`src/rtl/bcd_convert_seq_pkg.sv`:
```
// Shared types and constants for the sequential binary-to-BCD converter.
package bcd_pkg;

   localparam int unsigned BCD_DIGIT_W = 4;

   typedef logic [BCD_DIGIT_W-1:0] bcd_digit_t;

   typedef enum logic [1:0] {
      ST_IDLE,
      ST_CONV,
      ST_DONE
   } state_t;

   function automatic int unsigned clog2(input int unsigned v);
      int unsigned r;
      r = 0;
      for (int unsigned i = 0; i < 32; i++) begin
         if ((32'd1 << i) < v) r = i + 1;
      end
      return r;
   endfunction

endpackage

```
`src/rtl/bcd_convert_seq_add3.sv`:
```
// Combinational double-dabble correction: a BCD digit of 5 or more gets +3.
module bcd_add3_cell
   import bcd_pkg::*;
(
   input  bcd_digit_t digit_i,
   output bcd_digit_t digit_o
);

   always_comb begin
      digit_o = digit_i;
      if (digit_i >= bcd_digit_t'(5)) digit_o = digit_i + bcd_digit_t'(3);
   end

endmodule

```
`src/rtl/bcd_convert_seq.sv`:
```
// Iterative (shift-add-3) binary-to-BCD converter with valid/ready handshakes.
// Optional leading-zero blank mask on out_blank when BCD_BLANK_EN is defined.
module bcd_convert_seq
   import bcd_pkg::*;
#(
   parameter int unsigned DATA_W = 16,
   parameter int unsigned DIGITS = 5
) (
   input  logic                          clk,
   input  logic                          rst,
   input  logic                          in_valid,
   output logic                          in_ready,
   input  logic [DATA_W-1:0]             in_data,
   input  logic                          in_signed,
   output logic                          out_valid,
   input  logic                          out_ready,
   output logic [BCD_DIGIT_W*DIGITS-1:0] out_digits,
   output logic                          out_sign,
   output logic                          out_overflow,
   output logic [DIGITS-1:0]             out_blank
);

   localparam int unsigned BCD_W = BCD_DIGIT_W * DIGITS;
   localparam int unsigned CNT_W = clog2(DATA_W);
   localparam logic [CNT_W-1:0] CNT_LAST = CNT_W'(DATA_W - 1);

   state_t             state_q, state_d;
   logic [CNT_W-1:0]   cnt_q, cnt_d;
   logic [DATA_W-1:0]  mag_q, mag_d, mag_shift;
   logic [BCD_W-1:0]   bcd_q, bcd_d, bcd_adj, bcd_shift;
   logic               sign_q, sign_d;
   logic               ovf_q, ovf_d, conv_ovf;
   logic [BCD_W-1:0]   dig_q, dig_d;
   logic               osign_q, osign_d;
   logic               oovf_q, oovf_d;
   logic               conv_last, take;

   for (genvar g = 0; g < DIGITS; g++) begin : g_cell
      bcd_add3_cell u_cell (
         .digit_i (bcd_q[g*BCD_DIGIT_W +: BCD_DIGIT_W]),
         .digit_o (bcd_adj[g*BCD_DIGIT_W +: BCD_DIGIT_W])
      );
   end

   // The bit leaving the top digit is a 10^DIGITS carry: keep it as sticky overflow.
   assign {bcd_shift, mag_shift} = {bcd_adj, mag_q} << 1;
   assign conv_ovf  = ovf_q | bcd_adj[BCD_W-1];
   assign conv_last = (state_q == ST_CONV) && (cnt_q == CNT_LAST);
   assign take      = (state_q == ST_DONE) && out_ready;

   assign in_ready     = (state_q == ST_IDLE);
   assign out_valid    = (state_q == ST_DONE);
   assign out_digits   = dig_q;
   assign out_sign     = osign_q;
   assign out_overflow = oovf_q;

   always_comb begin
      state_d = state_q;
      cnt_d   = cnt_q;
      mag_d   = mag_q;
      bcd_d   = bcd_q;
      sign_d  = sign_q;
      ovf_d   = ovf_q;
      dig_d   = dig_q;
      osign_d = osign_q;
      oovf_d  = oovf_q;
      case (state_q)
         ST_IDLE: begin
            if (in_valid) begin
               sign_d  = in_signed & in_data[DATA_W-1];
               mag_d   = sign_d ? (~in_data + DATA_W'(1)) : in_data;
               bcd_d   = '0;
               cnt_d   = '0;
               ovf_d   = 1'b0;
               state_d = ST_CONV;
            end
         end
         ST_CONV: begin
            bcd_d = bcd_shift;
            mag_d = mag_shift;
            ovf_d = conv_ovf;
            cnt_d = cnt_q + CNT_W'(1);
            if (conv_last) begin
               dig_d   = bcd_shift;
               osign_d = sign_q;
               oovf_d  = conv_ovf;
               state_d = ST_DONE;
            end
         end
         ST_DONE: begin
            if (out_ready) state_d = ST_IDLE;
         end
         default: state_d = ST_IDLE;
      endcase
   end

   always_ff @(posedge clk) begin
      if (rst) begin
         state_q <= ST_IDLE;
         cnt_q   <= '0;
         mag_q   <= '0;
         bcd_q   <= '0;
         sign_q  <= 1'b0;
         ovf_q   <= 1'b0;
         dig_q   <= '0;
         osign_q <= 1'b0;
         oovf_q  <= 1'b0;
      end else begin
         state_q <= state_d;
         cnt_q   <= cnt_d;
         mag_q   <= mag_d;
         bcd_q   <= bcd_d;
         sign_q  <= sign_d;
         ovf_q   <= ovf_d;
         dig_q   <= dig_d;
         osign_q <= osign_d;
         oovf_q  <= oovf_d;
      end
   end

`ifdef BCD_BLANK_EN
   logic [DIGITS-1:0] blank_q, blank_d, blank_calc;

   // Scan from the top digit down; a digit blanks while everything above it is zero.
   always_comb begin
      logic all_zero;
      int unsigned idx;
      blank_calc = '0;
      all_zero   = 1'b1;
      for (int unsigned k = 0; k < DIGITS; k++) begin
         idx      = DIGITS - 1 - k;
         all_zero = all_zero & (bcd_shift[idx*BCD_DIGIT_W +: BCD_DIGIT_W] == '0);
         if (idx != 0) blank_calc[idx] = all_zero;
      end
   end

   always_comb begin
      blank_d = blank_q;
      if (conv_last) blank_d = blank_calc;
      else if (take) blank_d = '0;
   end

   always_ff @(posedge clk) begin
      if (rst) blank_q <= '0;
      else     blank_q <= blank_d;
   end

   assign out_blank = blank_q;
`else
   assign out_blank = '0;
`endif

endmodule

```
`config.mk`:
```
export PLATFORM = ihp-sg13g2
export DESIGN_NAME = bcd_convert_seq
export DESIGN_NICKNAME = d
export VERILOG_FILES = /design/src/rtl/bcd_convert_seq_pkg.sv /design/src/rtl/bcd_convert_seq_add3.sv /design/src/rtl/bcd_convert_seq.sv
export SDC_FILE = /design/constraint.sdc
export NUM_CORES = 1
export LEC_CHECK = 0
export BUFFER_PORTS_ARGS = -buffer_cell sg13g2_buf_2
export CORE_MARGIN = 20
export CORE_UTILIZATION = 50
export DETAILED_ROUTE_END_ITERATION = 8
export PLACE_DENSITY_LB_ADDON = 0.2
export RECOVER_POWER = 50
export SYNTH_ARGS = -nofsm -noshare
export SYNTH_HDL_FRONTEND = slang
export SYNTH_HIERARCHICAL = 1
export SYNTH_SLANG_ARGS = --single-unit
```
`constraint.sdc`:
```
create_clock -name clk -period 3.16 [get_ports clk]
set_input_delay 0.158 -clock clk [delete_from_list [all_inputs] [get_ports clk]]
set_output_delay 0.158 -clock clk [all_outputs]
set_load 0.05 [all_outputs]
```
After elaboration in Yosys (flattened, before gate mapping):

Cells that the tools add are included.
W data, S select, Z words.

* register bits after elaboration: 66
* input bits: 21
* logic and storage cells: 55

* add/subtract/negate cells: 7
* order comparisons: 5
* equal/unequal tests: 6
* multiplexer cells: 18
* bitwise gates (word level): 3
* reductions and logical operators: 7

Operator list (count)
* $pmux W20 S2: 1
* $mux W16: 2
* $pmux W16 S2: 1
* $mux W4: 6
* $add A4 B2 Y4 const B: 5
* $ge A4 B3 Y1 const B: 5
* $mux W20: 1
* $add A16 B1 Y16 const B: 1
* $not A16 Y16: 1
* $pmux W4 S2: 1
* $mux W2: 3
* $pmux W2 S3: 1
* $reduce_and A2 Y1: 3
* $add A4 B1 Y4 const B: 1
* $eq A4 B4 Y1 const B: 1
* $ne A2 B2 Y1 const B: 2
* $reduce_and A3 Y1: 1
* $eq A2 B1 Y1 const B: 1
* $eq A2 B2 Y1 const B: 1
* $logic_not A2 Y1: 1
* $ne A2 B1 Y1 const B: 1
* $pmux W1 S2: 1
* $reduce_bool A2 Y1: 1
* $and A1 B1 Y1: 1
* 3 further kinds: 3

Depth between registers and ports, before layout:

Gate-level depths: netlist of run 1.

* depth in word-level cells: 5
* mapped depth: 7
* mapped depth without buffers: 5

Hierarchy:

Netlist of run 1, hierarchy kept.

Modules (own cells, without submodules)
* bcd_convert_seq: times used 1, cells each 368, area each 5914.1 um^2, seq. area each 3233.3 um^2
* bcd_add3_cell: times used 5, cells each 13, area each 143.3 um^2, seq. area each 0.0 um^2

Least setup slack after synthesis of run 1:

Ideal clock, no wire load.

* path kind: input port to flip-flop
* start: input in_data[1]
* end: register mag_q[14]
* arrival time: 1.011 ns
* data required time: 3.021 ns
* setup slack: 2.010 ns
* stages: 5
* path buffers: 0
* cell sequence: nor4_2 nand3_1 nor3_2 mux2_1 nor4_1

* longest elaborated chain between the ends: 5

RTL lines
* from (decl): RTL line bcd_convert_seq.sv:13 `input logic [DATA_W-1:0] in_data,`
* $not A16 Y16: RTL line bcd_convert_seq.sv:71 `mag_d = sign_d ? (~in_data + DATA_W'(1)) : in_data;`
* $add A16 B1 Y16: RTL line bcd_convert_seq.sv:71
* $mux W16: RTL line bcd_convert_seq.sv:71
* $mux W16: RTL line bcd_convert_seq.sv:69 `if (in_valid) begin`
* $pmux W16 S2: RTL line bcd_convert_seq.sv:67 `case (state_q)`
* to (signal assigned): RTL line bcd_convert_seq.sv:111 `mag_q <= mag_d;`
* to (decl): RTL line bcd_convert_seq.sv:29 `logic [DATA_W-1:0] mag_q, mag_d, mag_shift;`

No other way between the ends. The select of a mux whose other input is x is not followed.
A chain may end at the register's enable or synchronous reset.

Final worst setup path of run 1:

* start: register cnt_q[1]
* end: register dig_q[3], in the netlist out_digits[3]

* longest elaborated chain between the ends: 3

RTL lines
* from (decl): RTL line bcd_convert_seq.sv:28 `logic [CNT_W-1:0] cnt_q, cnt_d;`
* from (signal assigned): RTL line bcd_convert_seq.sv:110 `cnt_q <= cnt_d;`
* $eq A4 B4 Y1: RTL line bcd_convert_seq.sv:48 `assign conv_last = (state_q == ST_CONV) && (cnt_q == CNT_LAST);`
* $logic_and A1 B1 Y1: RTL line bcd_convert_seq.sv:48
* $reduce_and A2 Y1 (no source line)
* to (signal assigned): RTL line bcd_convert_seq.sv:115 `dig_q <= dig_d;`
* to (decl): RTL line bcd_convert_seq.sv:33 `logic [BCD_W-1:0] dig_q, dig_d;`

No other way between the ends.

==> impl_metrics.toml, run 1 <==
[floorplan]
taps = 0
core_area_um2 = 12600
die-height_um = 155
io_pins = 50
die_w_um = 155
rows = 29
start_util_pct = 52.7
die-area_um2 = 24100

[critical_path]
crit_top_cell = "buf_1"
critPathRequiredTime_ps = 3360
startpoint = "cnt_q[1]"
critPathTopFamily = "simple AND/OR/NAND/NOR gates"
crit_path_end_kind = "flip-flop"
r2r_start = "cnt_q[1]"
worstRegToRegCells = 6
reg2reg_setup_slack_ps = 1640
crit_buf_inv = 2
worstPathMaxFanout = 8
crit_path_start_kind = "flip-flop"
cpMaxStageDelayCell = "nor2b_1"
cp.arrival_ps = 1720
crit_type = "flip-flop to flip-flop"
cp_slowest_stage_delay_ps = 330
reg2reg_to = "out_digits[3]"
crit_chain = "and4_1 -> nor2b_1 -> buf_1 -> buf_1 -> nand2_1 -> a21oi_1"

[synthesis]
synth_area_per_cell_um2 = 15.3
ys_ff_latch = 66
syn_inst = 433
yosys_most_used_dff = "dfrbpq_1"
synth_warnings = 8
synth_top_cell_by_area = "dfrbpq_1"
synth.distinct_cells = 32
synth_area_um2 = 6630
synth_area_leaders = "dfrbpq_1 49%, nand2_1 6.7%, a21oi_1 6.6%"
synth_top_area_share_pct = 48.8
yosysSeqAreaShare_pct = 48.8

[hold_path]
holdPathStages = 3
whs_endpoint = "state_q[1]"
min_path_type = "primary input to flip-flop"
worstHoldStart = "out_ready"

[global_route]
grt_pass1_wl_mm = 19.0
track_usage_pct = 6.78
grt.overflow.total = 0
antenna_found_initial = 0
grt_max_degree = 17
grt_pass1_vias = 3284

[cts]
htreeDepth = 4
clk_pin_slew_ps = 30
cts-root-buf = "buf_4"
clkSinkCount = 66
clock_latency_ps = 330
ctsResizeCount = 0
cts_setup_buffers = 0
cts_buffers = 17
postCtsHoldBufs = 0
cts_tree = "done"
ctsLongestPathBuffers = 2

[sta]
fmax_mhz = 658
slew-limit-headroom_pct = 85.6
setup_viol = 0
finalHoldViolCount = 0
fin_crit_sh_pct = 48.1
setup_tns_ps = 0
fin_hold_ws_ps = 55.9
rsz0062_at_grt = "no"
drv_slew = 0
finClkSkew_ps = 2.56
drv_fanout = 1
worst_slew_pin_slew_ps = 361
period_minus_slack_ps = 1520

[place]
io_buffers = 44
routabilityCongestion = 0.521
place_inst = 549
dpl.hpwl_mm = 9.09

[drt]
drt_iter0_drc = 156
routed_via_density = 5.51
drt-total-wl_mm = 11.6
ant_nets = 0
metal3WireLength_mm = 4.85
drt-metal2-wl_mm = 6.31
wire_per_inst_um = 20.1
vias = 3194
drt_pass1_iterations = 4
routed-wl-metal4_um = 486
drc = 0

[finish]
nFillCells = 681
multi_input_area_um2 = 3070
nets = 589
drive_gt1_share_pct = 8.62
seq_area_um2 = 3230
n_antenna_cell = 0
area_growth_pct = 20.2
final_cells = 580

[power_and_ir_drop]
switchingPower_uw = 324
power_frac_clock_pct = 33.2
p_int_uw = 1580
p_sw_share_pct = 17.0
p_leak_uw = 0.319
power_density_nw_per_um2 = 240
fin_total_pwr_uw = 1910
p_seq_share_pct = 61.0
ir_worst_vdd_mv = 4.67
combPwrFrac_pct = 5.8

[outcome]
status = "finished, violations left"
violations = "max-fanout violations"

[run]
drv_cap = 0
[Yosys cell counts (all sizes together), types with 8 or more instances]
cell type	number
a21o	10
a21oi	48
a22oi	28
buf	29
dfrbpq	66
inv	17
mux2	13
nand2	61
nand2b	9
nor2	55
nor2b	14
nor3	9
o21ai	30
xnor2	9
xor2	8
[area by class of cell]
class                      count  area share (%)
sequential                    66            40.6
timing repair buffer          76            7.38
multi-input combinational    319            38.5
clock buffer                  17            4.92
tie                           71            6.47
clock inverter                14           0.956
inverter                      17            1.16
[cell families (layout without fill, tap and decap cells)]
logic type	after synthesis	count (layout)	synth area share, %
mux	13	13	3.69
simple gates	170	170	21.1
xor+xnor	17	17	3.72
flops	66	66	48.8
other cells	2	71	0.219
compound gates	119	119	17.8
buf+inv	46	124	4.71
[worst min-delay path, stage by stage]
cell and delay (ps):
buf_2 50, nand2b_1 60, a21oi_1 70
[state kept, by name (all words and copies together), names as in the netlist]
name / flops
out_sign: 1
out_digits: 20
ovf_q: 1
bcd_q: 20
sign_q: 1
cnt_q: 4
mag_q: 16
out_overflow: 1
state_q: 2
[power groups by stage]
stage          Combinational (uW)  Sequential [uW]  Clock [uW]
3_3_place_gp                  108             1170           0
4_1_cts                       111             1160         646
5_1_grt                       125             1160         683
2_1_floorplan                78.0             1170           0
6_report                      112             1160         634
3_5_place_dp                  110             1180           0
[routing by layer]
layer / GRT usage, % / vias up / part of all wire (%)
Metal5: 0 / - / 0
Metal4: 0 / 0 / 4.2
Metal3: 10.3 / 76 / 42
Metal2: 17.8 / 1381 / 54
Metal1: - / 1737 / -
[through the flow]
step           utilization, %  cell area, um^2  worst slack (ps)
2_1_floorplan               -             7130              2010
3_3_place_gp             60.0             7540              1730
3_5_place_dp             60.0             7540              1660
4_1_cts                  63.7             8010              1650
5_1_grt                  63.4             7970              1500
6_report                 63.4             7970              1640
[how the worst max path moves through the flow]
| stage | endpoint | slack (ps) | cells past startpoint |
|---|---|---|---|
| after floorplan | mag_q[14] | 2010 | 5 |
| after global placement | out_digits[2] | 1730 | 6 |
| after detailed placement | out_digits[3] | 1660 | 6 |
| after CTS | out_digits[3] | 1650 | 6 |
| after global routing | out_digits[3] | 1500 | 6 |
| final | out_digits[3] | 1640 | 6 |
[cells in the final DEF, fill, tap and decap left out, drive strengths merged]
| cell | instances |
|---|---|
| a21o | 10 |
| a21oi | 48 |
| a221oi | 3 |
| a22oi | 28 |
| and2 | 1 |
| and3 | 2 |
| and4 | 1 |
| buf | 93 |
| dfrbpq | 66 |
| inv | 31 |
| mux2 | 13 |
| nand2 | 61 |
| nand2b | 9 |
| nand3 | 6 |
| nand3b | 1 |
| nand4 | 1 |
| nor2 | 55 |
| nor2b | 14 |
| nor3 | 9 |
| nor4 | 3 |
| o21ai | 30 |
| or2 | 6 |
| or3 | 1 |
| tiehi | 66 |
| tielo | 5 |
| xnor2 | 9 |
| xor2 | 8 |
Note: power is estimated with default switching activity, not from simulation.
==> run 2, diff against run 1 <==
Settings changed: ABC_AREA set to 1.
Clock period 3.16 ns to 1.54 ns, I/O delays scaled along.
==> run 2 against run 1 <==
  * The run still ends with max-fanout violations unresolved
  * Cell count rose by 1.9%
  * Synthesized cell count decreased by 2.1%
  * Count of clock-buffer cells in the layout unchanged
  * Clock power is 110% higher
  * Utilization up 0.99 points
  * Final area fell by 0.57%
  * Hold slack improved by 2.3 ps
  * First-iteration DRC count is 15% higher
  * Largest power group unchanged
==> impl_metrics.toml, run 2 <==
[global_route]
grt_pass1_vias = 3167
antenna_found_initial = 0
track_usage_pct = 6.91
grtUsagemetal4_pct = 0
grt_pass1_wl_mm = 18.7
metal2_usage_pct = 18.4
top_usage_layer = "Metal2"
grt_use_metal3_pct = 10.2
grt_max_degree = 17
grt.overflow.total = 0

[synthesis]
synth_area_leaders = "dfrbpq_1 51%, a21oi_1 7.5%, o21ai_1 6.1%"
synthXorXnorAreaFrac_pct = 5.24
yosys.cell_count.top_type = "dfrbpq_1"
synth_top_area_share_pct = 50.7
ys_ff_latch = 66
synth-simple-area-share_pct = 15.7
syn_inst = 424
synthMuxAreaShare_pct = 0
yosys_most_used_dff = "dfrbpq_1"
synth_warnings = 8
synth_top_cell_by_area = "dfrbpq_1"
synth.distinct_cells = 24
synth_area_um2 = 6370
yosysSeqAreaShare_pct = 50.7
synth_comb_area_leader = "compound AO/OA/AOI/OAI gates"
synthTopCellsByCount = "66 x dfrbpq_1, 53 x a21oi_1, 48 x inv_1"
synth_area_per_cell_um2 = 15.0
synth_compound_area_share_pct = 19.6

[cts]
cts-root-buf = "buf_4"
cts_buffers = 17
clock_latency_ps = 330
ctsLongestPathBuffers = 2
clk_pin_slew_ps = 30
htreeDepth = 4
clkSinkCount = 66
cts_tree = "done"

[hold_path]
worstHoldStart = "in_data[13]"
min_path_type = "primary input to flip-flop"

[place]
dpl.hpwl_mm = 8.79
io_buffers = 44
routabilityCongestion = 0.528
place_ws_ps = 77.7
place_inst = 549

[critical_path]
worstPathMaxFanout = 3
crit_path_start_kind = "primary input"
startpoint = "in_data[0]"
cp_slowest_stage_delay_ps = 400
critPathRequiredTime_ps = 1750
critPathTopFamily = "simple AND/OR/NAND/NOR gates"
cp.arrival_ps = 1630
crit_path_end_kind = "flip-flop"
cpMaxStageDelayCell = "dlygate4sd3_1"
crit_chain = "dlygate4sd3_1 -> nor2_2 -> nand4_1 -> nor3_2 -> nand4_1 -> nor3_2 -> nand3_1 -> o21ai_1 -> nand3_1 -> a21oi_1"
crit_buf_inv = 1
r2r_start = "state_q[0]"
crit_type = "primary input to flip-flop"

[finish]
nFillCells = 669
seq_area_um2 = 3230
final_cell_mix = "66 x dfrbpq_1, 66 x tiehi, 63 x buf_1"
n_antenna_cell = 0
area_growth_pct = 24.3
utilization_pct = 64.4
nets = 600
final_cells = 591
multi_input_area_um2 = 2590
drive_gt1_share_pct = 11.5

[power_and_ir_drop]
p_leak_uw = 0.307
fin_total_pwr_uw = 3970
ir_worst_vdd_mv = 9.93
power_density_nw_per_um2 = 501

[floorplan]
start_util_pct = 51.8
die-height_um = 153
die_w_um = 153
rows = 29
die-area_um2 = 23400
taps = 0
io_pins = 50
core_area_um2 = 12300

[sta]
drv_slew = 0
finalWorstSetupSlack_ps = 115
finClkSkew_ps = 3.37
slew-limit-headroom_pct = 91.0
finalHoldViolCount = 0
fin_crit_sh_pct = 92.6
setup_viol = 0
period_minus_slack_ps = 1430
fmax_mhz = 702
worst_slew_pin_slew_ps = 226
drv_fanout = 1

[drt]
drt_pass1_iterations = 4
vias = 3099
drt-total-wl_mm = 11.4
drc = 0
drt_iter0_drc = 180
routed_via_density = 5.24
ant_nets = 0
wire_per_inst_um = 19.4

[outcome]
violations = "max-fanout violations"
status = "finished, violations left"

[run]
drv_cap = 0
==> run 2: timing repair <==
| item | 4_1_cts | 5_1_grt |
|---|---|---|
| hold buffers | 6 | 0 |
| resized for setup | 0 | 0 |
| endpoints found under the setup margin | 0 | 3 |
| hold endpoints to repair | 4 | 0 |
| setup buffers | 0 | 6 |
==> run 2: path summary, 6_finish.rpt <==
path	endpoint	slack [ps]	depth (start not counted)
worst max-delay path	mag_q[15]	110	10
worst min-delay path	mag_q[13]	60	4
worst max register to register	mag_q[5]	190	9
worst min register to register	out_digits[5]	280	2
==> run 2: cell families (layout without fill, tap and decap cells) <==
kind of cell / Yosys count / after routing
AOI/OAI and AO/OA: 129 / 129
and+or+nand+nor: 121 / 121
xor gates and xnor gates: 23 / 23
buffers and inverters: 83 / 181
DFF: 66 / 66
other: 2 / 71
==> run 2: where the power goes <==
part | switching (uW) | total (uW) | internal (uW)
Sequential | 16.2 | 2390 | 2380
Combinational | 166 | 258 | 91.9
Clock | 511 | 1320 | 809
Total | 694 | 3970 | 3280
==> run 2: stage by stage <==
step	setup TNS, ps	hold WS [ps]	instance area, um^2
after floorplan	0	186	6870
after global placement	0	241	7410
after detailed placement	0	251	7410
after CTS	0	49.2	7980
after global routing	-13.9	45.5	7920
final	0	58.3	7920
==> run 2: area by class of cell <==
cell class                 count  area share (%)
sequential                    66            40.8
multi-input combinational    273            32.6
timing repair buffer          92            9.71
tie                           71            6.50
clock buffer                  17            4.95
inverter                      58            4.44
clock inverter                14           0.962
==> run 2: worst register-to-register path, stage delays in order, from the launching register on <==
cell,delay [ps]
dfrbpq_1,180
inv_1,50
nor2_1,190
inv_1,80
nand2_1,70
buf_1,150
buf_1,200
o21ai_1,90
a21o_1,130
a21oi_1,80
==> run 2: routing by layer <==
layer / wire, um / vias to the layer above
Metal5: 0 / -
Metal4: 262 / 0
Metal3: 4680 / 77
Metal2: 6500 / 1334
Metal1: - / 1688
==> run 3, diff against run 2 <==
==> constraint.sdc (replaced) <==
create_clock -name clk -period 1.54 [get_ports clk]
set_input_delay 0.077 -clock clk [delete_from_list [all_inputs] [get_ports clk]]
set_output_delay 0.077 -clock clk [all_outputs]
set_load 0.005 [all_outputs]
==> run 3 against run 2 <==
  * The flow still finishes with violations (max-fanout violations)
  * Clock power is essentially flat
  * Non-clock buffer count is the same
  * Routed wire length is essentially flat
  * Sequential power is essentially flat
  * Setup slack gained 0.75 ps
  * Flip-flop and latch count is the same
  * Global-route usage is the same
  * Utilization is essentially flat
  * Combinational power shrank 5%
  * Sequential share of layout area is essentially flat
  * Critical path type unchanged
  * Largest power group unchanged
  * Highest routed layer unchanged
==> impl_metrics.toml, run 3 (same netlist as run 2, synthesis figures left out) <==
[outcome]
status = "finished, violations left"
violations = "max-fanout violations"

[sta]
drv_slew = 0
period_minus_slack_ps = 1420
drv_fanout = 1
setup_tns_ps = 0
setup_viol = 0
finalWorstSetupSlack_ps = 115
fin_crit_sh_pct = 92.5
finClkSkew_ps = 3.25
worst_slew_pin_slew_ps = 224
finalHoldViolCount = 0
slew-limit-headroom_pct = 91.1
fmax_mhz = 702

[place]
io_buffers = 44
dpl.hpwl_mm = 8.79
routabilityCongestion = 0.528
place_ws_ps = 77.7

[cts]
clkSinkCount = 66
clock_latency_ps = 330
cts_buffers = 17
ctsLongestPathBuffers = 2
htreeDepth = 4
cts_tree = "done"
clk_pin_slew_ps = 30
cts-root-buf = "buf_4"

[critical_path]
cp.arrival_ps = 1630
crit_path_end_kind = "flip-flop"
crit_chain = "dlygate4sd3_1 -> nor2_2 -> nand4_1 -> nor3_2 -> nand4_1 -> nor3_2 -> nand3_1 -> o21ai_1 -> nand3_1 -> a21oi_1"
worstPathMaxFanout = 3
crit_type = "primary input to flip-flop"
critPathRequiredTime_ps = 1750
crit_path_start_kind = "primary input"
cp_slowest_stage_delay_ps = 400
crit_buf_inv = 1
critPathTopFamily = "simple AND/OR/NAND/NOR gates"
cpMaxStageDelayCell = "dlygate4sd3_1"

[floorplan]
io_pins = 50
die-height_um = 153
start_util_pct = 51.8
core_area_um2 = 12300
die-area_um2 = 23400
taps = 0
rows = 29
die_w_um = 153

[drt]
drt_pass1_iterations = 4
wire_per_inst_um = 19.3
routed-wl-metal4_um = 336
drc = 0
drt_iter0_drc = 181
vias = 3109
metal3WireLength_mm = 4.69
ant_nets = 0
routed_via_density = 5.26
drt-total-wl_mm = 11.4
drt-metal2-wl_mm = 6.40

[power_and_ir_drop]
ir_worst_vdd_mv = 9.92
fin_total_pwr_uw = 3960
p_leak_uw = 0.307
power_density_nw_per_um2 = 499

[finish]
drive_gt1_share_pct = 11.7
nets = 600
utilization_pct = 64.4
n_antenna_cell = 0
final_cell_mix = "66 x dfrbpq_1, 66 x tiehi, 62 x inv_1, 62 x buf_1, 53 x a21oi_1"
area_growth_pct = 24.4

[hold_path]
min_path_type = "primary input to flip-flop"

[run]
drv_cap = 0

[global_route]
antenna_found_initial = 0
grt.overflow.total = 0
grt_pass1_vias = 3167
grt_pass1_wl_mm = 18.7
track_usage_pct = 6.91
grt_max_degree = 17
==> run 3: per-layer routing <==
metal   vias to the layer above  part of all wire (%)  global-route usage (%)
Metal5                        -                     0                       0
Metal1                     1687                     -                       -
Metal3                       84                    41                    10.2
Metal4                        0                   2.9                       0
Metal2                     1338                    56                    18.4
==> run 3: final cells by class <==
cell class | count | area, um^2
Inverter | 58 | 352
Sequential cell | 66 | 3230
Multi-Input combinational cell | 273 | 2590
Clock buffer | 17 | 392
Fill cell | 669 | 4390
Timing Repair Buffer | 92 | 771
Tie cell | 71 | 515
Clock inverter | 14 | 76.2
==> run 3: where the power goes <==
| part | internal (uW) | switching (uW) |
|---|---|---|
| registers | 2380 | 16.2 |
| logic | 92.3 | 153 |
| clock network | 809 | 511 |
==> run 3: worst min-delay path, stage by stage <==
cell and delay (ps):
buf_2 70, xnor2_1 70, o21ai_1 90, a21oi_1 50
==> run 3: worst paths after layout <==
| path | startpoint | end | slack [ps] | cells after the start |
|---|---|---|---|---|
| worst min-delay path | in_data[13] | mag_q[13] | 60 | 4 |
| worst min register to register | out_digits[5] | out_digits[5] | 280 | 2 |
| worst max register to register | state_q[0] | mag_q[5] | 190 | 9 |
| worst max-delay path | in_data[0] | mag_q[15] | 120 | 10 |
==> run 3: repair_timing <==
item | in CTS | in global routing
hold buffers | 6 | 0
gates resized for setup | 0 | 0
setup buffers | 0 | 6
hold endpoints to repair | 4 | 0
endpoints found under the setup margin | 0 | 3
==> run 3: per-stage QoR <==
step                instances  area (um^2)  hold slack (ps)
detailed placement        549         7410              251
CTS                       586         7980             49.2
floorplan                 493         6870              186
global placement          549         7410              241
finish                    591         7930             58.1
global route              591         7930             45.5
